==> src/rtl/mtm_spi_codeload_ctrl_pkg.sv <==
// ============================================================================
// Module : mtm_codeload_pkg
// Brief  : Shared types and constants for the SPI flash codeload sequencer.
// Rev    : 1.0  initial release
// ============================================================================
`default_nettype none

package mtm_codeload_pkg;

  typedef enum logic [2:0] {
    IDLE  = 3'd0,
    CMD   = 3'd1,
    ADDR  = 3'd2,
    DATA  = 3'd3,
    WRITE = 3'd4,
    DONE  = 3'd5
  } codeload_state_t;

  localparam logic [7:0] SPI_CMD_READ = 8'h03;
  localparam int         CMD_BITS     = 8;
  localparam int         ADDR_BITS    = 24;
  localparam int         WORD_BITS    = 32;
  localparam int         LEN_W        = 6;

  // Flash bytes arrive first-byte-first; memory words are little-endian.
  function automatic logic [31:0] byte_swap32(input logic [31:0] w);
    return {w[7:0], w[15:8], w[23:16], w[31:24]};
  endfunction

endpackage

`default_nettype wire

==> src/rtl/mtm_spi_codeload_ctrl_if.sv <==
// ============================================================================
// Module : mtm_spi_codeload_ctrl_if
// Brief  : Control, SPI pad and memory write-port bundle for the codeload block.
// Rev    : 1.0  initial release
// ============================================================================
`default_nettype none

interface mtm_spi_codeload_ctrl_if #(
  parameter int ADDR_W = 11
);
  logic              start;
  logic              skip;
  logic              ss;
  logic              sck;
  logic              mosi;
  logic              miso;
  logic              mem_we;
  logic [ADDR_W-1:0] mem_addr;
  logic [31:0]       mem_wdata;
  logic              mem_ready;
  logic              busy;
  logic              boot_done;

  modport master (
    input  start, skip, miso, mem_ready,
    output ss, sck, mosi, mem_we, mem_addr, mem_wdata, busy, boot_done
  );

  modport slave (
    output start, skip, miso, mem_ready,
    input  ss, sck, mosi, mem_we, mem_addr, mem_wdata, busy, boot_done
  );
endinterface

`default_nettype wire

==> src/rtl/mtm_spi_bit_engine.sv <==
// ============================================================================
// Module : mtm_spi_bit_engine
// Brief  : Mode-0 SPI bit shifter: SCK divider, shift register and bit count.
// Rev    : 1.0  initial release
// ============================================================================
`default_nettype none

module mtm_spi_bit_engine
  import mtm_codeload_pkg::*;
#(
  parameter int SCK_DIV = 4
) (
  input  logic             clk,
  input  logic             rst,
  input  logic             go_i,
  input  logic [LEN_W-1:0] len_i,
  input  logic [31:0]      data_i,
  input  logic             miso_i,
  output logic             sck_o,
  output logic             mosi_o,
  output logic [31:0]      rx_o,
  output logic             done_o
);
  localparam int               DIV_W    = (SCK_DIV > 1) ? $clog2(SCK_DIV) : 1;
  localparam logic [DIV_W-1:0] DIV_LAST = DIV_W'(SCK_DIV - 1);

  logic             active_q;
  logic [DIV_W-1:0] div_q;
  logic             sck_q;
  logic             mosi_q;
  logic [LEN_W-1:0] bit_q;
  logic [LEN_W-1:0] len_q;
  logic [31:0]      shreg_q;

  logic [31:0]      tx_aligned;
  logic             phase_end;
  logic             last_bit;

  always_comb begin
    tx_aligned = data_i << (LEN_W'(WORD_BITS) - len_i);
    phase_end  = active_q && (div_q == DIV_LAST);
    last_bit   = (bit_q == (len_q - LEN_W'(1)));
  end

  // Asserted in the final high phase so the next transfer can be loaded on
  // the same edge that drops sck, keeping the bit stream gap-free.
  assign done_o = phase_end & sck_q & last_bit;

  always_ff @(posedge clk) begin
    if (rst) begin
      active_q <= 1'b0;
      div_q    <= '0;
      sck_q    <= 1'b0;
      mosi_q   <= 1'b0;
      bit_q    <= '0;
      len_q    <= '0;
      shreg_q  <= '0;
    end else if (go_i) begin
      active_q <= 1'b1;
      div_q    <= '0;
      sck_q    <= 1'b0;
      mosi_q   <= tx_aligned[31];
      bit_q    <= '0;
      len_q    <= len_i;
      shreg_q  <= tx_aligned;
    end else if (active_q) begin
      if (phase_end) begin
        div_q <= '0;
        if (!sck_q) begin
          sck_q   <= 1'b1;
          shreg_q <= {shreg_q[30:0], miso_i};
        end else begin
          sck_q <= 1'b0;
          if (last_bit) begin
            active_q <= 1'b0;
            mosi_q   <= 1'b0;
          end else begin
            bit_q  <= bit_q + LEN_W'(1);
            mosi_q <= shreg_q[31];
          end
        end
      end else begin
        div_q <= div_q + DIV_W'(1);
      end
    end
  end

  assign sck_o  = sck_q;
  assign mosi_o = mosi_q;
  assign rx_o   = shreg_q;

endmodule

`default_nettype wire

==> src/rtl/mtm_spi_codeload_ctrl.sv <==
// ============================================================================
// Module : mtm_spi_codeload_ctrl
// Brief  : Boot sequencer copying a program image from SPI NOR into memory.
// Rev    : 1.0  initial release
// ============================================================================
`default_nettype none

module mtm_spi_codeload_ctrl
  import mtm_codeload_pkg::*;
#(
  parameter int          SCK_DIV    = 4,
  parameter int          WORD_COUNT = 2048,
  parameter int          ADDR_W     = 11,
  parameter logic [23:0] FLASH_BASE = 24'h000000
) (
  input  logic                    clk,
  input  logic                    rst,
  mtm_spi_codeload_ctrl_if.master bus
);
  localparam int               CNT_W    = $clog2(WORD_COUNT + 1);
  localparam logic [CNT_W-1:0] CNT_LAST = CNT_W'(WORD_COUNT - 1);

  codeload_state_t   state_q, state_d;
  logic              ss_q, ss_d;
  logic              mem_we_q, mem_we_d;
  logic              boot_done_q, boot_done_d;
  logic [ADDR_W-1:0] mem_addr_q, mem_addr_d;
  logic [31:0]       mem_wdata_q, mem_wdata_d;
  logic [CNT_W-1:0]  cnt_q, cnt_d;

  logic              eng_go;
  logic [LEN_W-1:0]  eng_len;
  logic [31:0]       eng_data;
  logic [31:0]       eng_rx;
  logic              eng_done;
  logic              eng_sck;
  logic              eng_mosi;

  mtm_spi_bit_engine #(
    .SCK_DIV (SCK_DIV)
  ) u_engine (
    .clk    (clk),
    .rst    (rst),
    .go_i   (eng_go),
    .len_i  (eng_len),
    .data_i (eng_data),
    .miso_i (bus.miso),
    .sck_o  (eng_sck),
    .mosi_o (eng_mosi),
    .rx_o   (eng_rx),
    .done_o (eng_done)
  );

  always_ff @(posedge clk) begin
    if (rst) begin
      state_q     <= IDLE;
      ss_q        <= 1'b1;
      mem_we_q    <= 1'b0;
      boot_done_q <= 1'b0;
      mem_addr_q  <= '0;
      mem_wdata_q <= '0;
      cnt_q       <= '0;
    end else begin
      state_q     <= state_d;
      ss_q        <= ss_d;
      mem_we_q    <= mem_we_d;
      boot_done_q <= boot_done_d;
      mem_addr_q  <= mem_addr_d;
      mem_wdata_q <= mem_wdata_d;
      cnt_q       <= cnt_d;
    end
  end

  always_comb begin
    state_d     = state_q;
    mem_addr_d  = mem_addr_q;
    mem_wdata_d = mem_wdata_q;
    cnt_d       = cnt_q;
    eng_go      = 1'b0;
    eng_len     = '0;
    eng_data    = '0;

    case (state_q)
      IDLE: begin
        if (bus.start) begin
          if (bus.skip) begin
            state_d = DONE;
          end else begin
            state_d  = CMD;
            eng_go   = 1'b1;
            eng_len  = LEN_W'(CMD_BITS);
            eng_data = 32'(SPI_CMD_READ);
          end
        end
      end
      CMD: begin
        if (eng_done) begin
          state_d  = ADDR;
          eng_go   = 1'b1;
          eng_len  = LEN_W'(ADDR_BITS);
          eng_data = {8'h00, FLASH_BASE};
        end
      end
      ADDR: begin
        if (eng_done) begin
          state_d = DATA;
          eng_go  = 1'b1;
          eng_len = LEN_W'(WORD_BITS);
        end
      end
      DATA: begin
        if (eng_done) begin
          state_d     = WRITE;
          mem_wdata_d = byte_swap32(eng_rx);
        end
      end
      WRITE: begin
        // Engine stays idle here, so sck/ss hold and the flash stream pauses.
        if (bus.mem_ready) begin
          cnt_d      = cnt_q + CNT_W'(1);
          mem_addr_d = mem_addr_q + ADDR_W'(1);
          if (cnt_q == CNT_LAST) begin
            state_d = DONE;
          end else begin
            state_d = DATA;
            eng_go  = 1'b1;
            eng_len = LEN_W'(WORD_BITS);
          end
        end
      end
      DONE: begin
        state_d = DONE;
      end
      default: begin
        state_d = IDLE;
      end
    endcase

    ss_d        = (state_d == IDLE) || (state_d == DONE);
    mem_we_d    = (state_d == WRITE);
    boot_done_d = boot_done_q | (state_q == DONE);
  end

  assign bus.ss        = ss_q;
  assign bus.sck       = eng_sck;
  assign bus.mosi      = eng_mosi;
  assign bus.mem_we    = mem_we_q;
  assign bus.mem_addr  = mem_addr_q;
  assign bus.mem_wdata = mem_wdata_q;
  assign bus.busy      = (state_q != IDLE) && (state_q != DONE);
  assign bus.boot_done = boot_done_q;

endmodule

`default_nettype wire

==> src/flat_wrapper.sv <==
// flat-port wrapper written by rule: the top's interface ports become plain ports
module mtm_spi_codeload_ctrl_flat import mtm_codeload_pkg::*;
#(
  parameter int          SCK_DIV    = 4,
  parameter int          WORD_COUNT = 2048,
  parameter int          ADDR_W     = 11,
  parameter logic [23:0] FLASH_BASE = 24'h000000
)
  (clk, rst, bus_start, bus_skip, bus_miso, bus_mem_ready, bus_ss, bus_sck, bus_mosi, bus_mem_we, bus_mem_addr, bus_mem_wdata, bus_busy, bus_boot_done);
  mtm_spi_codeload_ctrl_if #(.ADDR_W(ADDR_W)) bus_i ();
  input  logic clk;
  input  logic rst;
  input wire logic [$bits(bus_i.start)-1:0] bus_start;
  input wire logic [$bits(bus_i.skip)-1:0] bus_skip;
  input wire logic [$bits(bus_i.miso)-1:0] bus_miso;
  input wire logic [$bits(bus_i.mem_ready)-1:0] bus_mem_ready;
  output wire logic [$bits(bus_i.ss)-1:0] bus_ss;
  output wire logic [$bits(bus_i.sck)-1:0] bus_sck;
  output wire logic [$bits(bus_i.mosi)-1:0] bus_mosi;
  output wire logic [$bits(bus_i.mem_we)-1:0] bus_mem_we;
  output wire logic [$bits(bus_i.mem_addr)-1:0] bus_mem_addr;
  output wire logic [$bits(bus_i.mem_wdata)-1:0] bus_mem_wdata;
  output wire logic [$bits(bus_i.busy)-1:0] bus_busy;
  output wire logic [$bits(bus_i.boot_done)-1:0] bus_boot_done;
  assign bus_i.start = bus_start;
  assign bus_i.skip = bus_skip;
  assign bus_i.miso = bus_miso;
  assign bus_i.mem_ready = bus_mem_ready;
  assign bus_ss = bus_i.ss;
  assign bus_sck = bus_i.sck;
  assign bus_mosi = bus_i.mosi;
  assign bus_mem_we = bus_i.mem_we;
  assign bus_mem_addr = bus_i.mem_addr;
  assign bus_mem_wdata = bus_i.mem_wdata;
  assign bus_busy = bus_i.busy;
  assign bus_boot_done = bus_i.boot_done;
  mtm_spi_codeload_ctrl #(.SCK_DIV(SCK_DIV), .WORD_COUNT(WORD_COUNT), .ADDR_W(ADDR_W), .FLASH_BASE(FLASH_BASE)) u_core (.clk(clk), .rst(rst), .bus(bus_i));
endmodule
==> config.mk <==
export PLATFORM = asap7
export DESIGN_NAME = mtm_spi_codeload_ctrl_flat
export DESIGN_NICKNAME = d
export VERILOG_FILES = /design/src/rtl/mtm_spi_codeload_ctrl_pkg.sv /design/src/rtl/mtm_spi_codeload_ctrl_if.sv /design/src/rtl/mtm_spi_bit_engine.sv /design/src/rtl/mtm_spi_codeload_ctrl.sv /design/src/flat_wrapper.sv
export SDC_FILE = /design/constraint.sdc
export NUM_CORES = 1
export LEC_CHECK = 0
export BUFFER_PORTS_ARGS = -buffer_cell BUFx2_ASAP7_75t_R
export CORE_MARGIN = 2
export CORE_UTILIZATION = 55
export CORNER = TC
export DETAILED_ROUTE_END_ITERATION = 8
export PLACE_DENSITY = 0.88
export SYNTH_ARGS = -nofsm -noshare
export SYNTH_HDL_FRONTEND = slang
export SYNTH_SLANG_ARGS = --single-unit
export TNS_END_PERCENT = 30
==> constraint.sdc <==
# times in ps, capacitances in fF
create_clock -name clk -period 410 [get_ports clk]
set_clock_uncertainty 15 [all_clocks]
set_input_delay 61.5 -clock clk [delete_from_list [all_inputs] [get_ports clk]]
set_output_delay 61.5 -clock clk [all_outputs]
set_load 5 [all_outputs]
==> results.toml, run 1 <==
[clock_network]
cts_tree = "done"
cts.sinks = 107
root_buffer = "BUFx4"
clock_latency_ps = 68
cts_buffer_depth = 2
path_clk_slew_ps = 34
htreeDepth = 3
numCtsBuffers = 9

[cells_and_area]
layout_commonest_cell = "DFFHQNx1"
layout-drive-gt1-share_pct = 35.8
ff_latch_area_sq_um = 31.2
antennaDiodeCount = 0
fin_nets = 554
stdcell_area_sq_um = 74.3
mostFrequentLayoutCells = "DFFHQNx1 (107), INVx1 (82), OA211x2 (66)"
syn2layout_area_growth_pct = 11.0
multi_input_area_sq_um = 29.8
fillers = 565
final_core_util_pct = 62.7

[place]
postPlaceCellArea_sq_um = 71.6
portBuffers = 54
dpl.hpwl_um = 825
gp_congestion = 0.540

[grt]
grt_usage_pct = 6.21
grt_use_m2_pct = 13.5
grt_util_m4_pct = 1.88
grt_max_degree = 62
grt_pass1_vias = 4060
gr-max-usage-layer = "M2"
use_m3_pct = 12.7
overflow = 0
grt_pass1_wl_mm = 1.91

[critical_path]
path_max_fanout = 40
reg2reg_depth = 6
critPathLaunch = "u_core.u_engine.active_q$_SDFF_PP0_"
arrival_ps = 437
path_class = "reg -> reg"
critPathLaunchType = "register"
required_ps = 459
reg2reg_from = "u_core.u_engine.active_q$_SDFF_PP0_"
end_kind = "register"

[logic_synthesis]
netlist_instances = 505
ys_warn_count = 1
synthesis.area_sq_um = 66.9
syn-num-nets = 511
ys_ff_latch = 107
syn-mean-instance-area_sq_um = 0.133
ys_seq_area_share_pct = 46.6
synth_cell_types = 31

[routing]
post-route-drc-count = 0
dr.pass1.iters = 4
ant_nets = 0
viasPerCell = 6.96
vias = 4408
wl_mm = 1.17
first_iter_violations = 155
wire_per_inst_um = 1.84

[power_and_ir_drop]
max-vdd-ir-drop_v = 0.00407
p_int_mw = 0.411
p_total_mw = 0.549
pwr-share-seq_pct = 57.5
pwr-share-comb_pct = 6.8
p_leak_nw = 72.4
p_clk_share_pct = 35.7
switching_share_pct = 25.1
p_sw_mw = 0.138
powerDensity_nw_per_um2 = 7390

[timing]
max_slew.worst_pin.slew_ps = 144
slew_violations = 0
clock.fmax_ghz = 2.58
hold_slack_ps = 5.60
rsz0062_at_grt = "false"
fin_crit_sh_pct = 94.7
period_needed_ps = 388
setup_viol = 0
fin_setup_tns_ps = 0
slew_headroom_pct = 55.1
final-hold-violation-count = 0

[die]
die_y_um = 15.0
die_area_sq_um = 226
die-width_um = 15.0
rows = 40
ios = 55
start_util_pct = 56.5
core_sq_um = 118

[worst_hold_path]
hp-start = "bus_miso"
worstHoldPathType = "in -> reg"
hold_depth = 2

[outcome]
outcome = "complete, no violations"

[flow_run]
max_cap_viol_count = 0
power by group through the flow:
stage          clock [mW]  combinational (mW)  sequential [mW]
2_1_floorplan           0              0.0333            0.329
3_5_place_dp            0              0.0367            0.329
5_1_grt             0.203              0.0389            0.316
4_1_cts             0.196              0.0371            0.315
6_report            0.196              0.0374            0.315
3_3_place_gp            0              0.0361            0.329
area by class of cell:
| cell class | instances | area share (%) |
|---|---|---|
| Clock inverter | 5 | 1.30 |
| Clock buffer | 11 | 2.10 |
| Tap cell | 80 | 3.14 |
| Multi-Input combinational cell | 283 | 40.1 |
| Sequential cell | 107 | 42.0 |
| Timing Repair Buffer | 64 | 6.46 |
| Inverter | 83 | 4.91 |
kinds of logic (layout without fill, tap and decap cells):
family,after synthesis,after routing,synth area share (%)
xor+xnor,18,18,4.34
flops,107,107,46.6
compound gates,90,90,16.2
simple gates,175,175,23.7
buf+inv,115,163,9.06
synthesized netlist by cell type:
cell,number,area share (%)
AND5x1,1,0.17
BUFx2,25,2.7
OA211x2,66,12
XOR2x2,10,2.4
NOR2x1,8,1.0
OR3x1,55,7.2
OAI21x1,8,1.4
XNOR2x2,7,1.7
AO31x2,1,0.35
OA22x2,1,0.22
NAND2x1,41,5.4
OR4x1,11,1.7
AOI211x1,1,0.26
NAND3x1,1,0.24
OAI22x1,2,0.44
XNOR2x1,1,0.26
BUFx3,7,0.92
AND4x1,4,0.61
NOR3x1,1,0.24
DFFHQNx1,107,47
AND3x1,24,3.1
AO21x1,2,0.26
AND3x2,1,0.15
AOI21x1,2,0.35
OA221x2,2,0.70
OR5x1,4,0.70
INVx1,83,5.4
AND2x4,1,0.22
OR2x2,10,1.3
AND2x2,13,1.7
OA21x2,5,0.76
sequential cells by signal, summed over array words and instances (netlist names):
register and count:
u_core.u_engine.mosi_o 1, u_core.u_engine.active_q 1, u_core.u_engine.rx_o 32, u_core.bus.ss 1, u_core.u_engine.len_q 3, u_core.u_engine.bit_q 6, u_core.state_q 3, u_core.bus.mem_we 1
u_core.bus.mem_addr 11, u_core.cnt_q 12, u_core.u_engine.sck_o 1, u_core.bus.boot_done 1, u_core.u_engine.div_q 2, u_core.bus.mem_wdata 32
path summary, 6_finish.rpt:
kind | slack [ps] | to
max | 22 | u_core.u_engine.rx_o[31]$_SDFFE_PP0P_
min | 6 | u_core.u_engine.rx_o[0]$_SDFFE_PP0P_
max reg2reg | 22 | u_core.u_engine.rx_o[31]$_SDFFE_PP0P_
min reg2reg | 52 | u_core.cnt_q[10]$_SDFFE_PP0P_
metal layers:
| metal | vias up | wire [um] |
|---|---|---|
| M7 | - | 0 |
| M6 | 0 | 0 |
| M5 | 0 | 43 |
| M4 | 43 | 100 |
| M3 | 247 | 588 |
| M2 | 2338 | 435 |
| M1 | 1780 | - |
worst max-delay path: stages, from the launching register on:
cell and delay (ps):
DFFHQNx1 75, OR4x1 57, OR4x1 42, OR4x1 52, AND2x4 31, AND3x4 45, OA211x2 54
what timing repair did:
| item | in CTS | in global routing |
|---|---|---|
| endpoints found under the setup margin | 0 | 24 |
| hold buffers | 1 | 0 |
| setup buffers | 0 | 0 |
| hold endpoints to repair | 1 | 0 |
| gates resized for setup | 0 | 1 |
per-stage QoR:
step                instances  setup slack (ps)
floorplan                 505              67.3
global placement          616              25.8
detailed placement        616              20.6
CTS                       633              11.5
global route              633              8.76
finish                    633              21.8
Power figures use the tool's default switching activity.
==> inputs of run 2 (changes only) <==
--- a/config.mk
+++ b/config.mk
@@ -7,10 +7,10 @@
 export LEC_CHECK = 0
 export BUFFER_PORTS_ARGS = -buffer_cell BUFx2_ASAP7_75t_R
 export CORE_MARGIN = 2
-export CORE_UTILIZATION = 55
+export CORE_UTILIZATION = 49
 export CORNER = TC
 export DETAILED_ROUTE_END_ITERATION = 8
-export PLACE_DENSITY = 0.88
+export PLACE_DENSITY = 0.81
 export SYNTH_ARGS = -nofsm -noshare
 export SYNTH_HDL_FRONTEND = slang
 export SYNTH_SLANG_ARGS = --single-unit
==> results.toml, run 2 (synthesized netlist as in run 1, its figures left out) <==
[outcome]
outcome = "complete, no violations"

[place]
portBuffers = 54
gp_congestion = 0.547
dpl.hpwl_um = 822
dp.cells = 621
postPlaceCellArea_sq_um = 71.8
place_ws_ps = 19.7

[die]
die_y_um = 15.7
core_sq_um = 132
start_util_pct = 50.8
ios = 55
die_area_sq_um = 246
die-width_um = 15.7
rows = 42

[cells_and_area]
syn2layout_area_growth_pct = 11.3
layout-drive-gt1-share_pct = 35.8
final_core_util_pct = 56.6
antennaDiodeCount = 0
mostFrequentLayoutCells = "DFFHQNx1 (107), INVx1 (82), OA211x2 (66)"
layout_commonest_cell = "DFFHQNx1"
fin_cells = 637
stdcell_area_sq_um = 74.5
fin_nets = 555

[timing]
slew_headroom_pct = 55.4
clock.fmax_ghz = 2.58
period_needed_ps = 387
slew_violations = 0
hold_slack_ps = 6.41
setup_viol = 0
rsz0062_at_grt = "false"
worst_slack_ps = 22.8
max_slew.worst_pin.slew_ps = 143
fin_crit_sh_pct = 94.4
final-hold-violation-count = 0
fin_setup_tns_ps = 0

[routing]
wl_mm = 1.16
wirelength_m2_um = 456
dr.pass1.iters = 2
route.m3.wl_um = 560
first_iter_violations = 115
viasPerCell = 7.00
post-route-drc-count = 0
ant_nets = 0
m4_length_um = 99
wire_per_inst_um = 1.82
vias = 4459

[power_and_ir_drop]
p_leak_nw = 73.0
powerDensity_nw_per_um2 = 7530
p_total_mw = 0.561
max-vdd-ir-drop_v = 0.00262

[worst_hold_path]
worstHoldPathType = "in -> reg"

[clock_network]
cts.sinks = 107
root_buffer = "BUFx4"
clock_latency_ps = 68
cts_tree = "done"
cts_buffer_depth = 2
path_clk_slew_ps = 32
numCtsBuffers = 9
post-cts-setup-buffer-count = 0
htreeDepth = 3

[critical_path]
end_kind = "register"
critPathLaunchType = "register"
path_max_fanout = 40
r2r_slack_ps = 23
arrival_ps = 438
required_ps = 460
path_class = "reg -> reg"

[grt]
grt_usage_pct = 5.78
grt_max_degree = 62
grt_pass1_vias = 4074
grt_pass1_wl_mm = 1.89
overflow = 0

[flow_run]
max_cap_viol_count = 0
-- run 2: changes by cell type in the layout (fill, tap and decap cells not counted) --
cell	previous run	this run
BUFx2	55	56
BUFx24	1	2
BUFx3	9	10
CKINVDCx8	1	0
INVx3	1	0
INVx6	1	0
-- run 2: routing by layer --
layer / GRT usage [%] / share of wire, %
M6: 0 / 0
M7: 0 / 0
M4: 1.89 / 8.5
M3: 11.5 / 48
M2: 12.5 / 39
M5: 2.20 / 3.6
-- run 2: worst paths after layout --
check                                      startpoint                                     to  cells past startpoint
setup / recovery  u_core.u_engine.active_q$_SDFF_PP0_  u_core.u_engine.rx_o[21]$_SDFFE_PP0P_                      6
setup reg to reg  u_core.u_engine.active_q$_SDFF_PP0_  u_core.u_engine.rx_o[21]$_SDFFE_PP0P_                      6
hold reg to reg         u_core.cnt_q[10]$_SDFFE_PP0P_          u_core.cnt_q[10]$_SDFFE_PP0P_                      2
hold / removal                               bus_miso   u_core.u_engine.rx_o[0]$_SDFFE_PP0P_                      2
-- run 2: final cells by class --
cell class,count,area (sq um)
tap,84,2.45
timing repair buffer,65,4.88
fill,670,57.2
multi-input combinational,283,29.8
clock buffer,13,2.07
sequential,107,31.2
clock inverter,2,0.452
inverter,83,3.65
-- run 2: timing repair --
item                                    in CTS  in global routing
gates resized for setup                      0                  1
endpoints found under the setup margin       0                  1
hold buffers                                 1                  0
hold endpoints to repair                     3                  0
-- run 2: report_power, final --
group / switching, mW / leakage [nW] / internal [mW]
clock: 0.104 / 3.19 / 0.105
sequential: 0.00424 / 23.4 / 0.312
combinational: 0.0208 / 46.4 / 0.0151
total: 0.129 / 73.0 / 0.432
-- run 2: worst max-delay path: stages (launching register included) --
cell	delay, ps
DFFHQNx1	75
OR4x1	57
OR4x1	42
OR4x1	52
AND2x4	31
AND3x4	43
OA211x2	56
==> inputs of run 3 (changes only) <==
--- a/config.mk
+++ b/config.mk
@@ -7,10 +7,10 @@
 export LEC_CHECK = 0
 export BUFFER_PORTS_ARGS = -buffer_cell BUFx2_ASAP7_75t_R
 export CORE_MARGIN = 2
-export CORE_UTILIZATION = 49
+export CORE_UTILIZATION = 50
 export CORNER = TC
 export DETAILED_ROUTE_END_ITERATION = 8
-export PLACE_DENSITY = 0.81
+export PLACE_DENSITY = 0.82
 export SYNTH_ARGS = -nofsm -noshare
 export SYNTH_HDL_FRONTEND = slang
 export SYNTH_SLANG_ARGS = --single-unit
==> results.toml, run 3 (synthesized netlist as in run 1, its figures left out) <==
[timing]
hold_slack_ps = 6.68
slew_violations = 0
fin_setup_tns_ps = 0
clock.fmax_ghz = 2.47
rsz0062_at_grt = "false"
fin_crit_sh_pct = 98.9
slew_headroom_pct = 58.4
final-hold-violation-count = 0
max_slew.worst_pin.slew_ps = 133
setup_viol = 0
period_needed_ps = 406

[critical_path]
critPathLaunch = "u_core.u_engine.active_q$_SDFF_PP0_"
reg2reg_depth = 6
path_cells = "OR4x1 -> OR4x1 -> OR4x1 -> AND2x4 -> AND3x2 -> OA211x2"
crit_family = "simple AND/OR/NAND/NOR gates"
required_ps = 460
path_class = "reg -> reg"
r2r_slack_ps = 4
path_max_fanout = 40
slowest_stage = "DFFHQNx1"
critPathCapture = "u_core.u_engine.rx_o[21]$_SDFFE_PP0P_"
cp_slowest_stage_delay_ps = 76
cpMostUsedCell = "OR4x1"
reg2reg_to = "u_core.u_engine.rx_o[21]$_SDFFE_PP0P_"
arrival_ps = 455
reg2reg_from = "u_core.u_engine.active_q$_SDFF_PP0_"
end_kind = "register"
cp_num_buf_inv = 0
critPathLaunchType = "register"
path_depth = 6

[grt]
overflow = 0
grt_max_degree = 62
grt_pass1_vias = 3995
grt_usage_pct = 5.77
grt_pass1_wl_mm = 1.87

[outcome]
outcome = "complete, no violations"

[die]
core_sq_um = 130
rows = 42
die_y_um = 15.6
start_util_pct = 51.3
die-width_um = 15.6
ios = 55
die_area_sq_um = 242

[clock_network]
numCtsBuffers = 9
clock_latency_ps = 70
post-cts-setup-buffer-count = 0
cts.sinks = 107
path_clk_slew_ps = 34
cts_tree = "done"
htreeDepth = 3
ctsResizeCount = 0
cts_buffer_depth = 2
root_buffer = "BUFx4"

[cells_and_area]
fin_nets = 555
antennaDiodeCount = 0
mostFrequentLayoutCells = "DFFHQNx1 (107), INVx1 (82), OA211x2 (66)"
syn2layout_area_growth_pct = 10.8
layout-drive-gt1-share_pct = 35.8
layout_commonest_cell = "DFFHQNx1"

[routing]
route.m3.wl_um = 546
m4_length_um = 75
wire_per_inst_um = 1.77
viasPerCell = 6.87
dr.pass1.iters = 4
vias = 4376
wl_mm = 1.13
wirelength_m2_um = 462
ant_nets = 0
post-route-drc-count = 0
first_iter_violations = 120

[worst_hold_path]
worstHoldPathType = "in -> reg"
hp-start = "bus_miso"

[flow_run]
max_cap_viol_count = 0

[place]
portBuffers = 54
dpl.hpwl_um = 818
gp_congestion = 0.569

[power_and_ir_drop]
p_leak_nw = 72.1
powerDensity_nw_per_um2 = 7210
max-vdd-ir-drop_v = 0.00240
run 3: worst min path at each step:
stage                                                       to  slack, ps  cells after the start
after floorplan                  u_core.cnt_q[10]$_SDFFE_PP0P_         49                      2
after global placement            u_core.cnt_q[4]$_SDFFE_PP0P_         50                      2
after detailed placement          u_core.cnt_q[4]$_SDFFE_PP0P_         52                      2
after CTS                 u_core.u_engine.rx_o[0]$_SDFFE_PP0P_          5                      2
after global routing      u_core.u_engine.rx_o[0]$_SDFFE_PP0P_          2                      2
final                     u_core.u_engine.rx_o[0]$_SDFFE_PP0P_          7                      2
run 3: metal layers:
| metal | up-vias | track usage [%] | share of wire, % |
|---|---|---|---|
| M3 | 207 | 11.1 | 48 |
| M6 | 0 | 0 | 0 |
| M4 | 49 | 1.60 | 6.6 |
| M5 | 0 | 2.43 | 4.0 |
| M1 | 1781 | - | - |
| M2 | 2339 | 13.0 | 41 |
| M7 | - | 0 | 0 |
run 3: worst reg2reg max path, stage by stage, from the launching register on:
cell and delay (ps):
DFFHQNx1 76, OR4x1 59, OR4x1 43, OR4x1 52
AND2x4 31, AND3x2 54, OA211x2 72
run 3: timing repair:
item                       in CTS  in global routing
hold buffers                    1                  0
setup endpoints to repair       0                  0
hold endpoints to repair        3                  0
run 3: per-stage QoR:
step	setup WS [ps]	cells	total power, mW	instance area (sq um)	utilization, %
floorplan	67.3	505	0.362	66.9	-
global placement	26.4	621	0.365	71.8	55.0
detailed placement	20.3	621	0.366	71.8	55.0
CTS	12.9	637	0.536	74.1	56.8
global route	1.37	637	0.547	74.1	56.8
finish	4.43	637	0.535	74.1	56.8
run 3: final cells by class:
type | count | area [sq um]
fillers | 660 | 56.3
flip-flops and latches | 107 | 31.2
multi-input cells | 283 | 29.7
repair buffers | 65 | 4.88
inverters | 83 | 3.65
well taps | 84 | 2.45
clock buffers | 12 | 1.59
clock inverters | 3 | 0.714
run 3: report_power, final:
group          internal, mW  total (mW)  switching [mW]
Sequential            0.312       0.315         0.00344
Clock                0.0776       0.182           0.104
Combinational        0.0153      0.0372          0.0219
Total                 0.405       0.535           0.130
